**src/rtl/cpu_pkg.sv**
```systemverilog
// rtl/cpu_pkg.sv - shared types and constants for the 8-bit CPU instruction store
//
// Purpose: common definitions used by the program loader and its instruction RAM.
//   - loader_state_e : program loader FSM states
//   - PC_W           : CPU program counter width (fetch address width)
//   - INSTR_W        : instruction / stream byte width
//   - IMEM_DEPTH     : number of instruction words
//   - NOP_INSTR      : instruction returned for gated fetches (ADD R0,R0)
package cpu_pkg;

   localparam int PC_W       = 4;
   localparam int INSTR_W    = 8;
   localparam int IMEM_DEPTH = 16;

   localparam logic [INSTR_W-1:0] NOP_INSTR = 8'h00;

   typedef enum logic [2:0] {
      LD_IDLE,
      LD_HDR,
      LD_DATA,
      LD_CHK,
      LD_DONE,
      LD_ERR
   } loader_state_e;

endpackage

```
**src/rtl/cpu_instr_ram.sv**
```systemverilog
// rtl/cpu_instr_ram.sv - DEPTH x DATA_W instruction RAM, sync write, async read
//
// Purpose: storage array behind the CPU instruction store. Contents are not
// reset. A read of the address being written in the same cycle returns the
// old word.
// Ports:
//   clk      in   clock
//   we_i     in   write enable
//   waddr_i  in   write address
//   wdata_i  in   write data
//   raddr_i  in   read address
//   rdata_o  out  read data (combinational)
module cpu_instr_ram #(
   parameter int DEPTH  = 16,
   parameter int ADDR_W = 4,
   parameter int DATA_W = 8
) (
   input  logic              clk,
   input  logic              we_i,
   input  logic [ADDR_W-1:0] waddr_i,
   input  logic [DATA_W-1:0] wdata_i,
   input  logic [ADDR_W-1:0] raddr_i,
   output logic [DATA_W-1:0] rdata_o
);

   logic [DATA_W-1:0] mem_q [DEPTH];

   always_ff @(posedge clk) begin
      if (we_i) begin
         mem_q[waddr_i] <= wdata_i;
      end
   end

   assign rdata_o = mem_q[raddr_i];

endmodule

```
**src/rtl/cpu_program_loader.sv**
```systemverilog
// rtl/cpu_program_loader.sv - byte-stream program loader filling the CPU instruction RAM
//
// Purpose: accepts a stream "N, N instruction bytes [, checksum]" over a
// valid/ready handshake, writes the instructions into the instruction RAM and
// holds the CPU in reset until a complete, validated program is present.
// Optional feature macro: CPU_LOADER_CHECKSUM_EN (adds the trailing checksum
// byte; sum of instructions plus checksum must be 0 mod 256).
// Ports:
//   clk           in   clock
//   reset         in   synchronous, active-high reset
//   start         in   pulse; begins a load from IDLE/DONE/ERR
//   in_valid      in   in_data holds a valid stream byte
//   in_data       in   stream byte
//   in_ready      out  loader accepts a byte this cycle (registered)
//   fetch_addr    in   CPU PC
//   fetch_data    out  instruction at fetch_addr, NOP unless loaded and in range
//   cpu_hold      out  CPU must be held in reset
//   load_done     out  program loaded and valid
//   load_error    out  load aborted
//   words_loaded  out  instruction bytes written in the current load
module cpu_program_loader
   import cpu_pkg::*;
#(
   parameter int DEPTH  = IMEM_DEPTH,
   parameter int ADDR_W = PC_W,
   parameter int DATA_W = INSTR_W
) (
   input  logic              clk,
   input  logic              reset,
   input  logic              start,
   input  logic              in_valid,
   input  logic [DATA_W-1:0] in_data,
   output logic              in_ready,
   input  logic [ADDR_W-1:0] fetch_addr,
   output logic [DATA_W-1:0] fetch_data,
   output logic              cpu_hold,
   output logic              load_done,
   output logic              load_error,
   output logic [ADDR_W:0]   words_loaded
);

   localparam int LEN_W = ADDR_W + 1;
   localparam logic [DATA_W-1:0] MAX_HDR = DATA_W'(DEPTH);

   loader_state_e     state_q;
   logic              in_ready_q;
   logic              cpu_hold_q;
   logic              load_done_q;
   logic              load_error_q;
   logic [LEN_W-1:0]  len_q;
   logic [LEN_W-1:0]  words_q;
   logic [ADDR_W-1:0] addr_q;

   logic              xfer;
   logic              hdr_ok;
   logic              last_byte;
   logic              ram_we;
   logic              fetch_hit;
   logic [DATA_W-1:0] ram_rdata;

`ifdef CPU_LOADER_CHECKSUM_EN
   logic [DATA_W-1:0] sum_q;
   logic [DATA_W-1:0] sum_d;

   // In DATA this is the running sum; in CHK it is sum + checksum byte.
   assign sum_d = sum_q + in_data;
`endif

   assign xfer      = in_valid && in_ready_q;
   assign hdr_ok    = (in_data != '0) && (in_data <= MAX_HDR);
   // words_q counts bytes already written, so this byte is the Nth one.
   assign last_byte = (words_q + LEN_W'(1)) == len_q;
   assign ram_we    = xfer && (state_q == LD_DATA);

   always_ff @(posedge clk) begin
      if (reset) begin
         state_q      <= LD_IDLE;
         in_ready_q   <= 1'b0;
         cpu_hold_q   <= 1'b1;
         load_done_q  <= 1'b0;
         load_error_q <= 1'b0;
         len_q        <= '0;
         words_q      <= '0;
         addr_q       <= '0;
`ifdef CPU_LOADER_CHECKSUM_EN
         sum_q        <= '0;
`endif
      end else begin
         case (state_q)
            LD_IDLE: begin
               if (start) begin
                  state_q    <= LD_HDR;
                  in_ready_q <= 1'b1;
               end
            end

            LD_HDR: begin
               if (xfer) begin
                  if (hdr_ok) begin
                     state_q <= LD_DATA;
                     len_q   <= in_data[ADDR_W:0];
                     addr_q  <= '0;
                     words_q <= '0;
`ifdef CPU_LOADER_CHECKSUM_EN
                     sum_q   <= '0;
`endif
                  end else begin
                     state_q      <= LD_ERR;
                     in_ready_q   <= 1'b0;
                     load_error_q <= 1'b1;
                  end
               end
            end

            LD_DATA: begin
               if (xfer) begin
                  // addr wraps to 0 after a full-depth load; DATA exits on that edge.
                  addr_q  <= addr_q + ADDR_W'(1);
                  words_q <= words_q + LEN_W'(1);
`ifdef CPU_LOADER_CHECKSUM_EN
                  sum_q   <= sum_d;
`endif
                  if (last_byte) begin
`ifdef CPU_LOADER_CHECKSUM_EN
                     state_q     <= LD_CHK;
`else
                     state_q     <= LD_DONE;
                     in_ready_q  <= 1'b0;
                     cpu_hold_q  <= 1'b0;
                     load_done_q <= 1'b1;
`endif
                  end
               end
            end

`ifdef CPU_LOADER_CHECKSUM_EN
            LD_CHK: begin
               if (xfer) begin
                  in_ready_q <= 1'b0;
                  if (sum_d == '0) begin
                     state_q     <= LD_DONE;
                     cpu_hold_q  <= 1'b0;
                     load_done_q <= 1'b1;
                  end else begin
                     state_q      <= LD_ERR;
                     load_error_q <= 1'b1;
                  end
               end
            end
`endif

            LD_DONE, LD_ERR: begin
               if (start) begin
                  state_q      <= LD_HDR;
                  in_ready_q   <= 1'b1;
                  cpu_hold_q   <= 1'b1;
                  load_done_q  <= 1'b0;
                  load_error_q <= 1'b0;
               end
            end

            default: begin
               state_q      <= LD_IDLE;
               in_ready_q   <= 1'b0;
               cpu_hold_q   <= 1'b1;
               load_done_q  <= 1'b0;
               load_error_q <= 1'b0;
            end
         endcase
      end
   end

   cpu_instr_ram #(
      .DEPTH  (DEPTH),
      .ADDR_W (ADDR_W),
      .DATA_W (DATA_W)
   ) u_ram (
      .clk     (clk),
      .we_i    (ram_we),
      .waddr_i (addr_q),
      .wdata_i (in_data),
      .raddr_i (fetch_addr),
      .rdata_o (ram_rdata)
   );

   // Partial or stale RAM contents stay invisible: only a completed load
   // exposes words, and only those below len.
   assign fetch_hit  = (state_q == LD_DONE) && ({1'b0, fetch_addr} < len_q);
   assign fetch_data = fetch_hit ? ram_rdata : DATA_W'(NOP_INSTR);

   assign in_ready     = in_ready_q;
   assign cpu_hold     = cpu_hold_q;
   assign load_done    = load_done_q;
   assign load_error   = load_error_q;
   assign words_loaded = words_q;

endmodule

```
**config.mk**
```make
export PLATFORM = ihp-sg13g2
export DESIGN_NAME = cpu_program_loader
export DESIGN_NICKNAME = d
export VERILOG_FILES = /design/src/rtl/cpu_pkg.sv /design/src/rtl/cpu_instr_ram.sv /design/src/rtl/cpu_program_loader.sv
export SDC_FILE = /design/constraint.sdc
export NUM_CORES = 1
export LEC_CHECK = 0
export BUFFER_PORTS_ARGS = -buffer_cell sg13g2_buf_2
export CAP_MARGIN = 20
export CORE_UTILIZATION = 35
export CTS_CLUSTER_DIAMETER = 120
export DETAILED_ROUTE_END_ITERATION = 12
export PLACE_DENSITY_LB_ADDON = 0.08
export SYNTH_ARGS = -nofsm -noshare
export SYNTH_HDL_FRONTEND = slang
export SYNTH_SLANG_ARGS = --single-unit
```
**constraint.sdc**
```tcl
create_clock -name clk -period 3 [get_ports clk]
set_clock_uncertainty 0.2 [all_clocks]
set_input_delay 0.45 -clock clk [delete_from_list [all_inputs] [get_ports clk]]
set_output_delay 0.45 -clock clk [all_outputs]
set_load 0.05 [all_outputs]
```
Word-level counts from Yosys, hierarchy flattened
Memory sizes are Yosys's and may differ from the RTL's.
Cells that the tools add are included.
W data, S select, Z words.
{ "classes": {"n_addsub": 2, "magnitude_cmp": 2, "n_eq_ne": 12, "n_mux": 31, "bitwise": 2, "reduce_logical": 17} }
{ "op_table": {"columns": ["operator", "n"], "rows": [
  ["$reduce_and A4 Y1", 4],
  ["$mux W3", 5],
  ["$mux W5", 3],
  ["$mux W1", 12],
  ["$mux W4", 3],
  ["$ne A2 B2 Y1 const B", 6],
  ["$pmux W1 S3", 4],
  ["$pmux W5 S2", 1],
  ["$pmux W3 S3", 1],
  ["$le A8 B5 Y1 const B", 1],
  ["$mux W8", 1],
  ["$pmux W4 S2", 1],
  ["$reduce_bool A8 Y1", 1],
  ["$eq A3 B3 Y1 const B", 2],
  ["$reduce_or A2 Y1", 3],
  ["$add A5 B1 Y5 const B", 1],
  ["$eq A5 B5 Y1", 1],
  ["$lt A4 B5 Y1", 1],
  ["$reduce_and A5 Y1", 1],
  ["$add A4 B1 Y4 const B", 1],
  ["$logic_and A1 B1 Y1", 4],
  ["$eq A3 B1 Y1 const B", 1],
  ["$eq A3 B2 Y1 const B", 1],
  ["$logic_not A3 Y1", 1],
  ["other kinds (5)", 6]
]} }
{ "totals": {"reg_bits": 21, "ram_bits": 128, "input_bits": 16, "mem_count": 1} }
{ "memory_table": {"columns": ["memory", "words", "width", "read_ports", "rd_ports_with_merged_regs", "wr", "line", "rtl"], "rows": [
  ["u_ram.mem_q", 16, 8, 1, 0, 1, "cpu_instr_ram.sv:26", "logic [DATA_W-1:0] mem_q [DEPTH];"]
]} }

Depth between registers and ports, before layout
Gate-level depths: netlist (run 1).
{ "depth": {"word_depth": 5, "depth_mapped": 8} }

Hierarchy
A second synthesis (run 1) with hierarchy kept.
{ "unflattened": {"cells_unflattened": 539, "area_unflattened_um2": 13264.2} }
{ "by_module_without_submodules": {"columns": ["mod", "instances", "cells_each", "area_each_um2", "seq_area_each_um2"], "rows": [
  ["cpu_instr_ram", 1, 386, 10914.8, 6270.6],
  ["cpu_program_loader", 1, 153, 2349.3, 1028.8]
]} }

Worst setup path after synthesis (run 1)
No wires, ideal clock.
{ "synth_timing": {"path_type": "input -> output", "startpoint": "input fetch_addr[2]", "endpoint": "output fetch_data[1]", "arrival_time_ps": 1744, "required_time_ps": 2350, "path_slack_ps": 606, "path_stages": 6, "path_buffers": 2, "path_cell_list": "buf_4 -> buf_4 -> mux4_1 -> mux2_1 -> nor2_1 -> nor4_1"} }
{ "synth_via": {"elab_chain_len": 3} }
{ "synth_lines": {"columns": ["element", "line", "rtl"], "rows": [
  ["start, declared", "cpu_program_loader.sv:34", "input logic [ADDR_W-1:0] fetch_addr,"],
  ["$lt A4 B5 Y1", "cpu_program_loader.sv:188", "assign fetch_hit = (state_q == LD_DONE) && ({1'b0, fetch_addr} < len_q);"],
  ["$logic_and A1 B1 Y1", "cpu_program_loader.sv:188", null],
  ["$mux W8 (*)", "cpu_program_loader.sv:189", "assign fetch_data = fetch_hit ? ram_rdata : DATA_W'(NOP_INSTR);"],
  ["end, declared", "cpu_program_loader.sv:35", "output logic [DATA_W-1:0] fetch_data,"]
]} }
Mark *: on every way between the ends. The rest lies on a longest branch, timed or not.

Worst setup path after layout (run 1)
Ends and elaborated chain as after synthesis.

==> out/summary.txt, run 1 <==
R2r setup slk -> 1.02 ns
Port Buf Inserts -> 32
Maximum VDD drop -> 4860 µV
Worst min-delay path category -> in2reg
CP max FO -> 8
Max-fanout violation count -> 1
P_leak -> 1450 nW
CTS tree -> done
FF+latch area -> 7300 µm²
Root buffer cell -> buf_8
Maximum root-to-sink buffer count -> 3
Critical Path RT -> 2.35 ns
Syn. warnings -> 1
Resize count post-CTS -> 0
# fillers -> 2229
1st-iter DRT viols -> 188
HPWL Detailed -> 19400 µm
I/O Pins -> 33
RR Startpoint -> in_ready
Hold-fix buffers at CTS -> 0
Starting Density -> 35.9%
Worst hold start -> reset
Setup-failing EPs final -> 0
Routed vias/inst -> 6.04
First-pass GRT wire length -> 40600 µm
Clock Latency Late Sink -> 0.37 ns
Yosys cell types -> 33
Placement Setup Slack -> 0.417 ns
Core Area -> 37900 µm²
Synthesized flop and latch total -> 149
1st-pass router iterations -> 6
Area Growth Syn to Fin -> 19.3%
Area of the multi-input gates -> 5580 µm²
Tapcells -> 0
Post-route ant nets -> 0
Rows -> 51
Height of the die -> 232 µm
Share of cells above drive strength 1 -> 12.0%
Hold slack -> 0.0264 ns
Leading cell types in the layout, fill and taps excluded -> dfrbpq_1, tiehi, mux2_1
PnR worst setup slack -> 0.471 ns
Grt total ovfl -> 0
H-tree depth -> 5
Highest clock rate -> 395 MHz
Final Slew Violations -> 0
RSZ-0062 raised after global routing -> false
Nets -> 815
# diodes -> 0
Routed wire per std cell -> 33.2 µm
Gp weighted congestion -> 0.441
Critical path class -> in2out
Min Tclk post-route -> 2.53 ns
# DRC -> 0
Metal4 Wirelength -> 323 µm
Worst reg2reg path depth -> 6
Mapped Cells -> 575
Total track usage -> 6.79%
CTS sink cnt -> 149
Vias in the first global route -> 5404
Hold Vio Cnt, Final -> 0
Total Wirelength -> 26800 µm
Slew @ Worst Pin -> 0.424 ns
WHS Path Cells -> 2
Reg clk slew, reported paths -> 0.03 ns
Violated checks -> max-fanout violations
Initial antenna violation count -> 0
Die Wd -> 232 µm
Die area -> 54000 µm²
Seq/Total Area, Yosys -> 53.5%
Via count -> 4877
Largest net degree at the start of global routing -> 17
Status -> finished with violations
Cts bufs inserted -> 49
Startpoint Class -> primary input
Worst r2r dst -> u_ram.mem_q[12][0]
Hold EP -> addr_q[3]
# Post-CTS Setup Buffers -> 0
Crit path capture type -> output pin
Worst slew margin -> 83.1%
Total negative slack -> 0 ns
Mapped cell area -> 13600 µm²
Cell Pwr Density -> 318 nW/µm²
Metal3 routed wirelength -> 13200 µm
Max_cap viols -> 0
Avg Inst Size Synth -> 23.7 µm²
Metal2 WL -> 13400 µm
Critical Path AT -> 1.88 ns
Final Cycle Share -> 84.3%
metal layers:
metal	track usage [%]	share of wire (%)	vias up
Metal2	15.4	50	2291
Metal3	12.1	49	44
Metal5	0	0	-
Metal4	0	1.2	0
Metal1	-	-	2542
cell type report:
type,instances,share of cell area (%)
clock buffers,49,9.24
clock inverters,11,0.368
inverters,8,0.268
multi-input cells,354,34.3
flip-flops and latches,149,44.8
tie cells,149,6.64
repair buffers,88,4.31
worst max-delay path, cell delays in order:
cell and delay (ns):
buf_2 0.17, buf_1 0.26, mux4_1 0.24, mux2_1 0.14
nor2_1 0.05, nor4_1 0.32, buf_2 0.24
worst max-delay path by stage:
stage	depth (start not counted)	end	slack, ns	start
floorplan	6	fetch_data[1]	0.61	fetch_addr[2]
global placement	7	fetch_data[1]	0.43	fetch_addr[2]
detailed placement	7	fetch_data[1]	0.42	fetch_addr[2]
CTS	7	fetch_data[1]	0.42	fetch_addr[2]
global route	7	fetch_data[1]	0.36	fetch_addr[2]
finish	7	fetch_data[1]	0.47	fetch_addr[2]
report_power, final:
group          switching, W  internal [W]  total (W)
Combinational      0.000103     0.0000738   0.000177
Sequential       0.00000734       0.00270    0.00271
Clock              0.000704       0.00159    0.00230
kinds of logic (layout without fill, tap and decap cells):
logic type / after synthesis / in the layout / share of synthesized area (%)
other cells: 1 / 149 / 0.0532
compound gates: 42 / 42 / 3.01
flops: 149 / 149 / 53.5
buf+inv: 71 / 156 / 5.47
mux: 174 / 174 / 27.8
xor+xnor: 6 / 6 / 0.639
simple gates: 132 / 132 / 9.47
state kept, by name, indices dropped and copies added (netlist names):
signal	flops
words_loaded	5
in_ready	1
load_error	1
state_q	3
load_done	1
cpu_hold	1
u_ram.mem_q	128
addr_q	4
len_q	5
synthesized netlist by cell type:
library cell / instances / area share (%)
nor2_1: 21 / 1.1
mux2_1: 142 / 19
and3_1: 1 / 0.093
nand3_1: 16 / 1.1
tiehi: 1 / 0.053
or4_1: 3 / 0.32
nand2_1: 14 / 0.75
nand3b_1: 1 / 0.093
buf_1: 23 / 1.2
a221oi_1: 2 / 0.21
xnor2_1: 2 / 0.21
nor2_2: 5 / 0.40
a21oi_1: 19 / 1.3
or3_1: 3 / 0.28
or2_1: 6 / 0.40
nor4_2: 6 / 0.96
and2_1: 9 / 0.60
nor3_2: 2 / 0.24
o21ai_1: 14 / 0.93
a21o_1: 3 / 0.28
inv_1: 8 / 0.32
buf_2: 15 / 1.0
mux4_1: 32 / 8.9
nor3_1: 16 / 1.1
a22oi_1: 4 / 0.32
nand4_1: 7 / 0.56
nor2b_1: 9 / 0.60
dfrbpq_1: 149 / 54
nor4_1: 6 / 0.48
xor2_1: 4 / 0.43
buf_8: 4 / 0.69
buf_4: 21 / 2.2
nand2b_1: 7 / 0.47
metrics by stage:
step	util [%]	instance area, µm²	power (W)	std cells
6_report	42.9	16300	0.00518	808
5_1_grt	42.9	16300	0.00531	808
3_5_place_dp	38.8	14700	0.00291	748
2_1_floorplan	-	14700	0.00287	723
3_3_place_gp	38.8	14700	0.00291	748
4_1_cts	42.9	16300	0.00521	808
No activity file was read; power rests on OpenSTA's default activity.
==> run 2: changes to the inputs <==
==> constraint.sdc (replaced) <==
create_clock -name clk -period 2.2 [get_ports clk]
set_clock_uncertainty 0.2 [all_clocks]
set_input_delay 0.33 -clock clk [delete_from_list [all_inputs] [get_ports clk]]
set_output_delay 0.33 -clock clk [all_outputs]
set_load 0.05 [all_outputs]
==> run 2 against run 1 <==
Net effect: the flow still finishes with violations (max-fanout violations); non-clock buffer count rose by 16; global-route usage fell by 0.091 points; hold slack improved by 0.0016 ns; critical path type is now reg2out; critical endpoint unchanged; largest power group unchanged.
==> out/summary.txt, run 2 (same netlist as run 1, synthesis figures left out) <==
Status -> finished with violations (unchanged)
Violated checks -> max-fanout violations (unchanged)
Total track usage -> 6.70% (was 6.79%)
Internal power -> 0.00596 W (was 0.00437 W)
Via count -> 4817 (was 4877)
Cts bufs inserted -> 49 (unchanged)
Core Area -> 37900 µm² (unchanged)
Clock Latency Late Sink -> 0.37 ns (about the same)
Rows -> 51 (unchanged)
Highest routed layer -> Metal4 (unchanged)
Share of cells above drive strength 1 -> 14.9% (was 12.0%)
Root buffer cell -> buf_8 (unchanged)
RR Startpoint -> state_q[0] (was in_ready)
Critical Path AT -> 1.54 ns (was 1.88 ns)
Metal2 WL -> 13800 µm (was 13400 µm)
Slew @ Worst Pin -> 0.416 ns (was 0.424 ns)
Height of the die -> 232 µm (unchanged)
Post-route ant nets -> 0 (unchanged)
Hold Vio Cnt, Final -> 0 (unchanged)
# DRC -> 0 (unchanged)
Total negative slack -> 0 ns (unchanged)
Min Tclk post-route -> 2.07 ns
Startpoint Class -> register (was primary input)
Sw power -> 0.00111 W (was 0.000814 W)
CP cell instances -> nand2b_2 -> nor3_1 -> o21ai_1 -> buf_1 -> nor4_2 -> buf_2 (was buf_2 -> buf_1 -> mux4_1 -> mux2_1 -> nor2_1 -> nor4_1 -> buf_2)
Post-Place Cells -> 757 (was 748)
CTS tree -> done (unchanged)
HPWL Detailed -> 19000 µm (was 19400 µm)
Area Growth Syn to Fin -> 21.5% (was 19.3%)
Highest clock rate -> 484 MHz
Worst min-delay path category -> in2reg (unchanged)
Port Buf Inserts -> 32 (unchanged)
Starting Density -> 35.9% (unchanged)
Largest net degree at the start of global routing -> 17 (unchanged)
Tapcells -> 0 (unchanged)
Critical Path RT -> 1.67 ns (was 2.35 ns)
Worst reg2reg path depth -> 6 (unchanged)
Hold EP -> u_ram.mem_q[8][4] (was addr_q[3])
Crit path capture type -> output pin (unchanged)
Routed vias/inst -> 5.85 (was 6.04)
CP bufs+invs -> 2 (was 3)
Max-fanout violation count -> 1 (unchanged)
Slowest cell on crit path -> dfrbpq_1 (was nor4_1)
CTS sink cnt -> 149 (unchanged)
Worst slew margin -> 83.4% (was 83.1%)
1st-pass router iterations -> 4 (was 6)
Hold slack -> 0.0279 ns (was 0.0264 ns)
Metal4 Wirelength -> 152 µm (was 323 µm)
Final Cycle Share -> 94.0%
Initial antenna violation count -> 0 (unchanged)
Routed wire per std cell -> 32.1 µm (was 33.2 µm)
Die Wd -> 232 µm (unchanged)
Reg clk slew, reported paths -> 0.03 ns (about the same)
WHS Path Cells -> 2 (unchanged)
Switching part of the total -> 15.7% (about the same)
Crit-path max cell delay -> 0.23 ns (was 0.32 ns)
First-pass GRT wire length -> 40400 µm (was 40600 µm)
Leading cell types in the layout, fill and taps excluded -> dfrbpq_1, tiehi, mux2_1 (unchanged)
Combinational share of power -> 3.6% (was 3.4%)
Total Wirelength -> 26500 µm (was 26800 µm)
Final Slew Violations -> 0 (unchanged)
Total Power -> 0.00707 W (was 0.00518 W)
H-tree depth -> 5 (unchanged)
Maximum VDD drop -> 8450 µV (was 4860 µV)
Nets -> 831 (was 815)
Critical path class -> reg2out (was in2out)
Die area -> 54000 µm² (unchanged)
1st-iter DRT viols -> 193 (was 188)
CP max FO -> 7 (was 8)
Max_cap viols -> 0 (unchanged)
Reg power frac -> 52.2% (was 52.3%)
Metal3 routed wirelength -> 12500 µm (was 13200 µm)
P_leak -> 1440 nW (was 1450 nW)
Vias in the first global route -> 5421 (was 5404)
CP top delay family -> simple AND/OR/NAND/NOR gates (was buffers and inverters)
Worst hold start -> in_data[4] (was reset)
Max reg flops -> 128 (unchanged)
Biggest register -> u_ram.mem_q (unchanged)
Maximum root-to-sink buffer count -> 3 (unchanged)
Layout Cells excl Fill -> 824 (was 808)
Cell Pwr Density -> 427 nW/µm² (was 318 nW/µm²)
Worst r2r dst -> u_ram.mem_q[13][5] (was u_ram.mem_q[12][0])
Grt total ovfl -> 0 (unchanged)
Setup-failing EPs final -> 0 (unchanged)
# diodes -> 0 (unchanged)
Clk pwr share -> 44.2% (was 44.3%)
I/O Pins -> 33 (unchanged)
Gp weighted congestion -> 0.441 (about the same)
R2r setup slk -> 0.51 ns (was 1.02 ns)
[run 2: power groups by stage]
stage	Clock (W)	Combinational, W	Sequential (W)
finish	0.00313	0.000254	0.00369
global route	0.00330	0.000280	0.00369
CTS	0.00317	0.000253	0.00369
detailed placement	0	0.000245	0.00372
global placement	0	0.000246	0.00372
floorplan	0	0.000185	0.00373
[run 2: metal layers]
| metal | vias to the layer above | global-route usage (%) |
|---|---|---|
| Metal1 | 2566 | - |
| Metal5 | - | 0 |
| Metal4 | 0 | 0 |
| Metal2 | 2220 | 15.8 |
| Metal3 | 31 | 11.4 |
[run 2: what timing repair did]
action	4_1_cts	5_1_grt
resized for setup	1	4
setup buffers	0	1
setup endpoints to repair	1	6
endpoints found under the hold margin	17	0
hold buffers	6	0
[run 2: worst max-delay path by stage]
stage,startpoint,endpoint,slack [ns],cells past startpoint
floorplan,fetch_addr[2],fetch_data[1],0.05,6
global placement,fetch_addr[2],fetch_data[1],0.08,7
detailed placement,fetch_addr[1],fetch_data[6],0.09,8
CTS,state_q[2],fetch_data[6],-0.02,6
global route,state_q[2],fetch_data[2],-0.007,6
finish,state_q[1],fetch_data[1],0.13,6
[run 2: stage by stage]
step                util, %  worst slack, ns  area [µm²]
finish                 43.7            0.133       16600
floorplan                 -           0.0458       14700
CTS                    43.6          -0.0186       16500
global route           43.7         -0.00680       16600
detailed placement     39.2           0.0943       14900
global placement       39.2           0.0755       14900
[run 2: final cells by class]
type | count | area (µm²)
clock buffers | 49 | 1500
repair buffers | 104 | 974
multi-input cells | 354 | 5610
flip-flops and latches | 149 | 7300
clock inverters | 11 | 59.9
fillers | 2207 | 21400
inverters | 8 | 43.5
tie cells | 149 | 1080
==> run 3: changes to the inputs <==
--- a/config.mk
+++ b/config.mk
@@ -7,6 +7,8 @@
 export LEC_CHECK = 0
 export BUFFER_PORTS_ARGS = -buffer_cell sg13g2_buf_2
 export CAP_MARGIN = 20
+export CELL_PAD_IN_SITES_DETAIL_PLACEMENT = 1
+export CELL_PAD_IN_SITES_GLOBAL_PLACEMENT = 1
 export CORE_UTILIZATION = 35
 export CTS_CLUSTER_DIAMETER = 120
 export DETAILED_ROUTE_END_ITERATION = 12
==> run 3 against run 2 <==
Net effect: the flow still finishes with violations (max-fanout violations); sequential power about the same; clock power about the same; via count grew 2.5%; utilization shrank 0.19 points; sequential share of layout area is 0.19 points higher; die area did not move; global-route usage rose by 0.40 points; worst setup slack better by 0.017 ns; hold slack about the same; final cell count fell by 0.24%; clock-buffer cell count did not move; critical endpoint is now fetch_data[7]; largest power group unchanged.
==> out/summary.txt, run 3 (same netlist as run 1, synthesis figures left out) <==
Critical path class -> reg2out (unchanged)
Violated checks -> max-fanout violations (unchanged)
Slew @ Worst Pin -> 0.341 ns (was 0.416 ns)
Critical Path RT -> 1.67 ns (about the same)
Height of the die -> 232 µm (unchanged)
Cts bufs inserted -> 49 (unchanged)
Leading cell types in the layout, fill and taps excluded -> dfrbpq_1, tiehi, mux2_1 (unchanged)
Largest net degree at the start of global routing -> 17 (unchanged)
Reg clk slew, reported paths -> 0.03 ns (about the same)
Highest clock rate -> 488 MHz (was 484 MHz)
HPWL Detailed -> 20800 µm (was 19000 µm)
Post-route ant nets -> 0 (unchanged)
Cell Pwr Density -> 430 nW/µm² (was 427 nW/µm²)
RSZ-0062 raised after global routing -> true
Port Buf Inserts -> 32 (unchanged)
Total negative slack -> 0 ns (unchanged)
Core Area -> 37900 µm² (unchanged)
Min Tclk post-route -> 2.05 ns (was 2.07 ns)
Max reg flops -> 128 (unchanged)
Hold Vio Cnt, Final -> 0 (unchanged)
Final Slew Violations -> 0 (unchanged)
Die area -> 54000 µm² (unchanged)
# diodes -> 0 (unchanged)
CP max FO -> 8 (was 7)
Max_cap viols -> 0 (unchanged)
Layout Utilization -> 43.5% (was 43.7%)
Final Cell Area -> 16500 µm² (was 16600 µm²)
Maximum VDD drop -> 11200 µV (was 8450 µV)
I/O Pins -> 33 (unchanged)
CTS sink cnt -> 149 (unchanged)
Root buffer cell -> buf_8 (unchanged)
Crit path capture type -> output pin (unchanged)
Maximum root-to-sink buffer count -> 3 (unchanged)
Final Cycle Share -> 93.2% (was 94.0%)
Metal4 Wirelength -> 82 µm (was 152 µm)
Metal3 routed wirelength -> 13300 µm (was 12500 µm)
Die Wd -> 232 µm (unchanged)
Gp weighted congestion -> 0.451 (was 0.441)
Tapcells -> 0 (unchanged)
Via count -> 4938 (was 4817)
Biggest register -> u_ram.mem_q (unchanged)
Max-fanout violation count -> 1 (unchanged)
CTS tree -> done (unchanged)
1st-iter DRT viols -> 209 (was 193)
Dpl cell area -> 14900 µm² (about the same)
P_leak -> 1380 nW (was 1440 nW)
Worst min-delay path category -> in2reg (unchanged)
Hold slack -> 0.0278 ns (was 0.0279 ns)
Placement Setup Slack -> 0.174 ns (was 0.0943 ns)
Area of the multi-input gates -> 5600 µm² (was 5610 µm²)
# DRC -> 0 (unchanged)
Setup-failing EPs final -> 0 (unchanged)
1st-pass router iterations -> 4 (unchanged)
Routed vias/inst -> 6.01 (was 5.85)
PnR worst setup slack -> 0.150 ns (was 0.133 ns)
Initial antenna violation count -> 0 (unchanged)
H-tree depth -> 5 (unchanged)
Total track usage -> 7.10% (was 6.70%)
Rows -> 51 (unchanged)
First-pass GRT wire length -> 43000 µm (was 40400 µm)
# fillers -> 2411 (was 2207)
Worst slew margin -> 86.4% (was 83.4%)
Grt total ovfl -> 0 (unchanged)
FF+latch area -> 7300 µm² (unchanged)
Area Growth Syn to Fin -> 21.0% (was 21.5%)
Startpoint Class -> register (unchanged)
Metal2 WL -> 14800 µm (was 13800 µm)
Status -> finished with violations (unchanged)
Clock Latency Late Sink -> 0.37 ns (about the same)
Share of cells above drive strength 1 -> 14.5% (was 14.9%)
Vias in the first global route -> 5665 (was 5421)
Starting Density -> 35.9% (unchanged)
Critical Path AT -> 1.52 ns (was 1.54 ns)
Nets -> 829 (was 831)
Routed wire per std cell -> 34.3 µm (was 32.1 µm)
Total Wirelength -> 28200 µm (was 26500 µm)
==> run 3: what timing repair did <==
| item | 4_1_cts | 5_1_grt |
|---|---|---|
| hold endpoints to repair | 9 | 0 |
| gates resized for setup | 0 | 3 |
| endpoints found under the setup margin | 2 | 6 |
| setup buffers | 1 | 0 |
| hold buffers | 3 | 0 |
==> run 3: area by class of cell <==
type	count	share of cell area [%]
clock inverter	11	0.363
sequential	149	44.2
tie	149	6.55
multi-input combinational	354	33.9
clock buffer	49	9.11
timing repair buffer	102	5.53
inverter	8	0.264
==> run 3: final timing paths <==
path | to | start | depth (start not counted) | slack, ns
hold reg to reg | load_error | load_error | 2 | 0.08
hold / removal | state_q[0] | reset | 4 | 0.03
setup / recovery | fetch_data[7] | state_q[1] | 6 | 0.15
setup reg to reg | addr_q[0] | state_q[0] | 5 | 0.54
==> run 3: metrics by stage <==
stage	total power [W]	std cells
floorplan	0.00391	723
global placement	0.00397	758
detailed placement	0.00397	758
CTS	0.00712	822
global route	0.00728	822
finish	0.00709	822
==> run 3: routing by layer <==
layer	vias to the layer above	global-route usage, %	part of all wire, %
Metal4	6	0	0.29
Metal5	-	0	0.11
Metal2	2335	16.8	52
Metal3	32	12.0	47
Metal1	2565	-	-
==> run 3: power breakdown <==
group | internal, W | switching, W
sequential | 0.00368 | 0.00000946
combinational | 0.000106 | 0.000146
clock | 0.00217 | 0.000977
==> run 3: worst max-delay path, cell delays in order (launching register included) <==
cell and delay [ns]:
dfrbpq_1 0.22, nand2b_2 0.16, nor3_1 0.15, o21ai_1 0.07
buf_2 0.14, nor4_1 0.20, buf_2 0.20
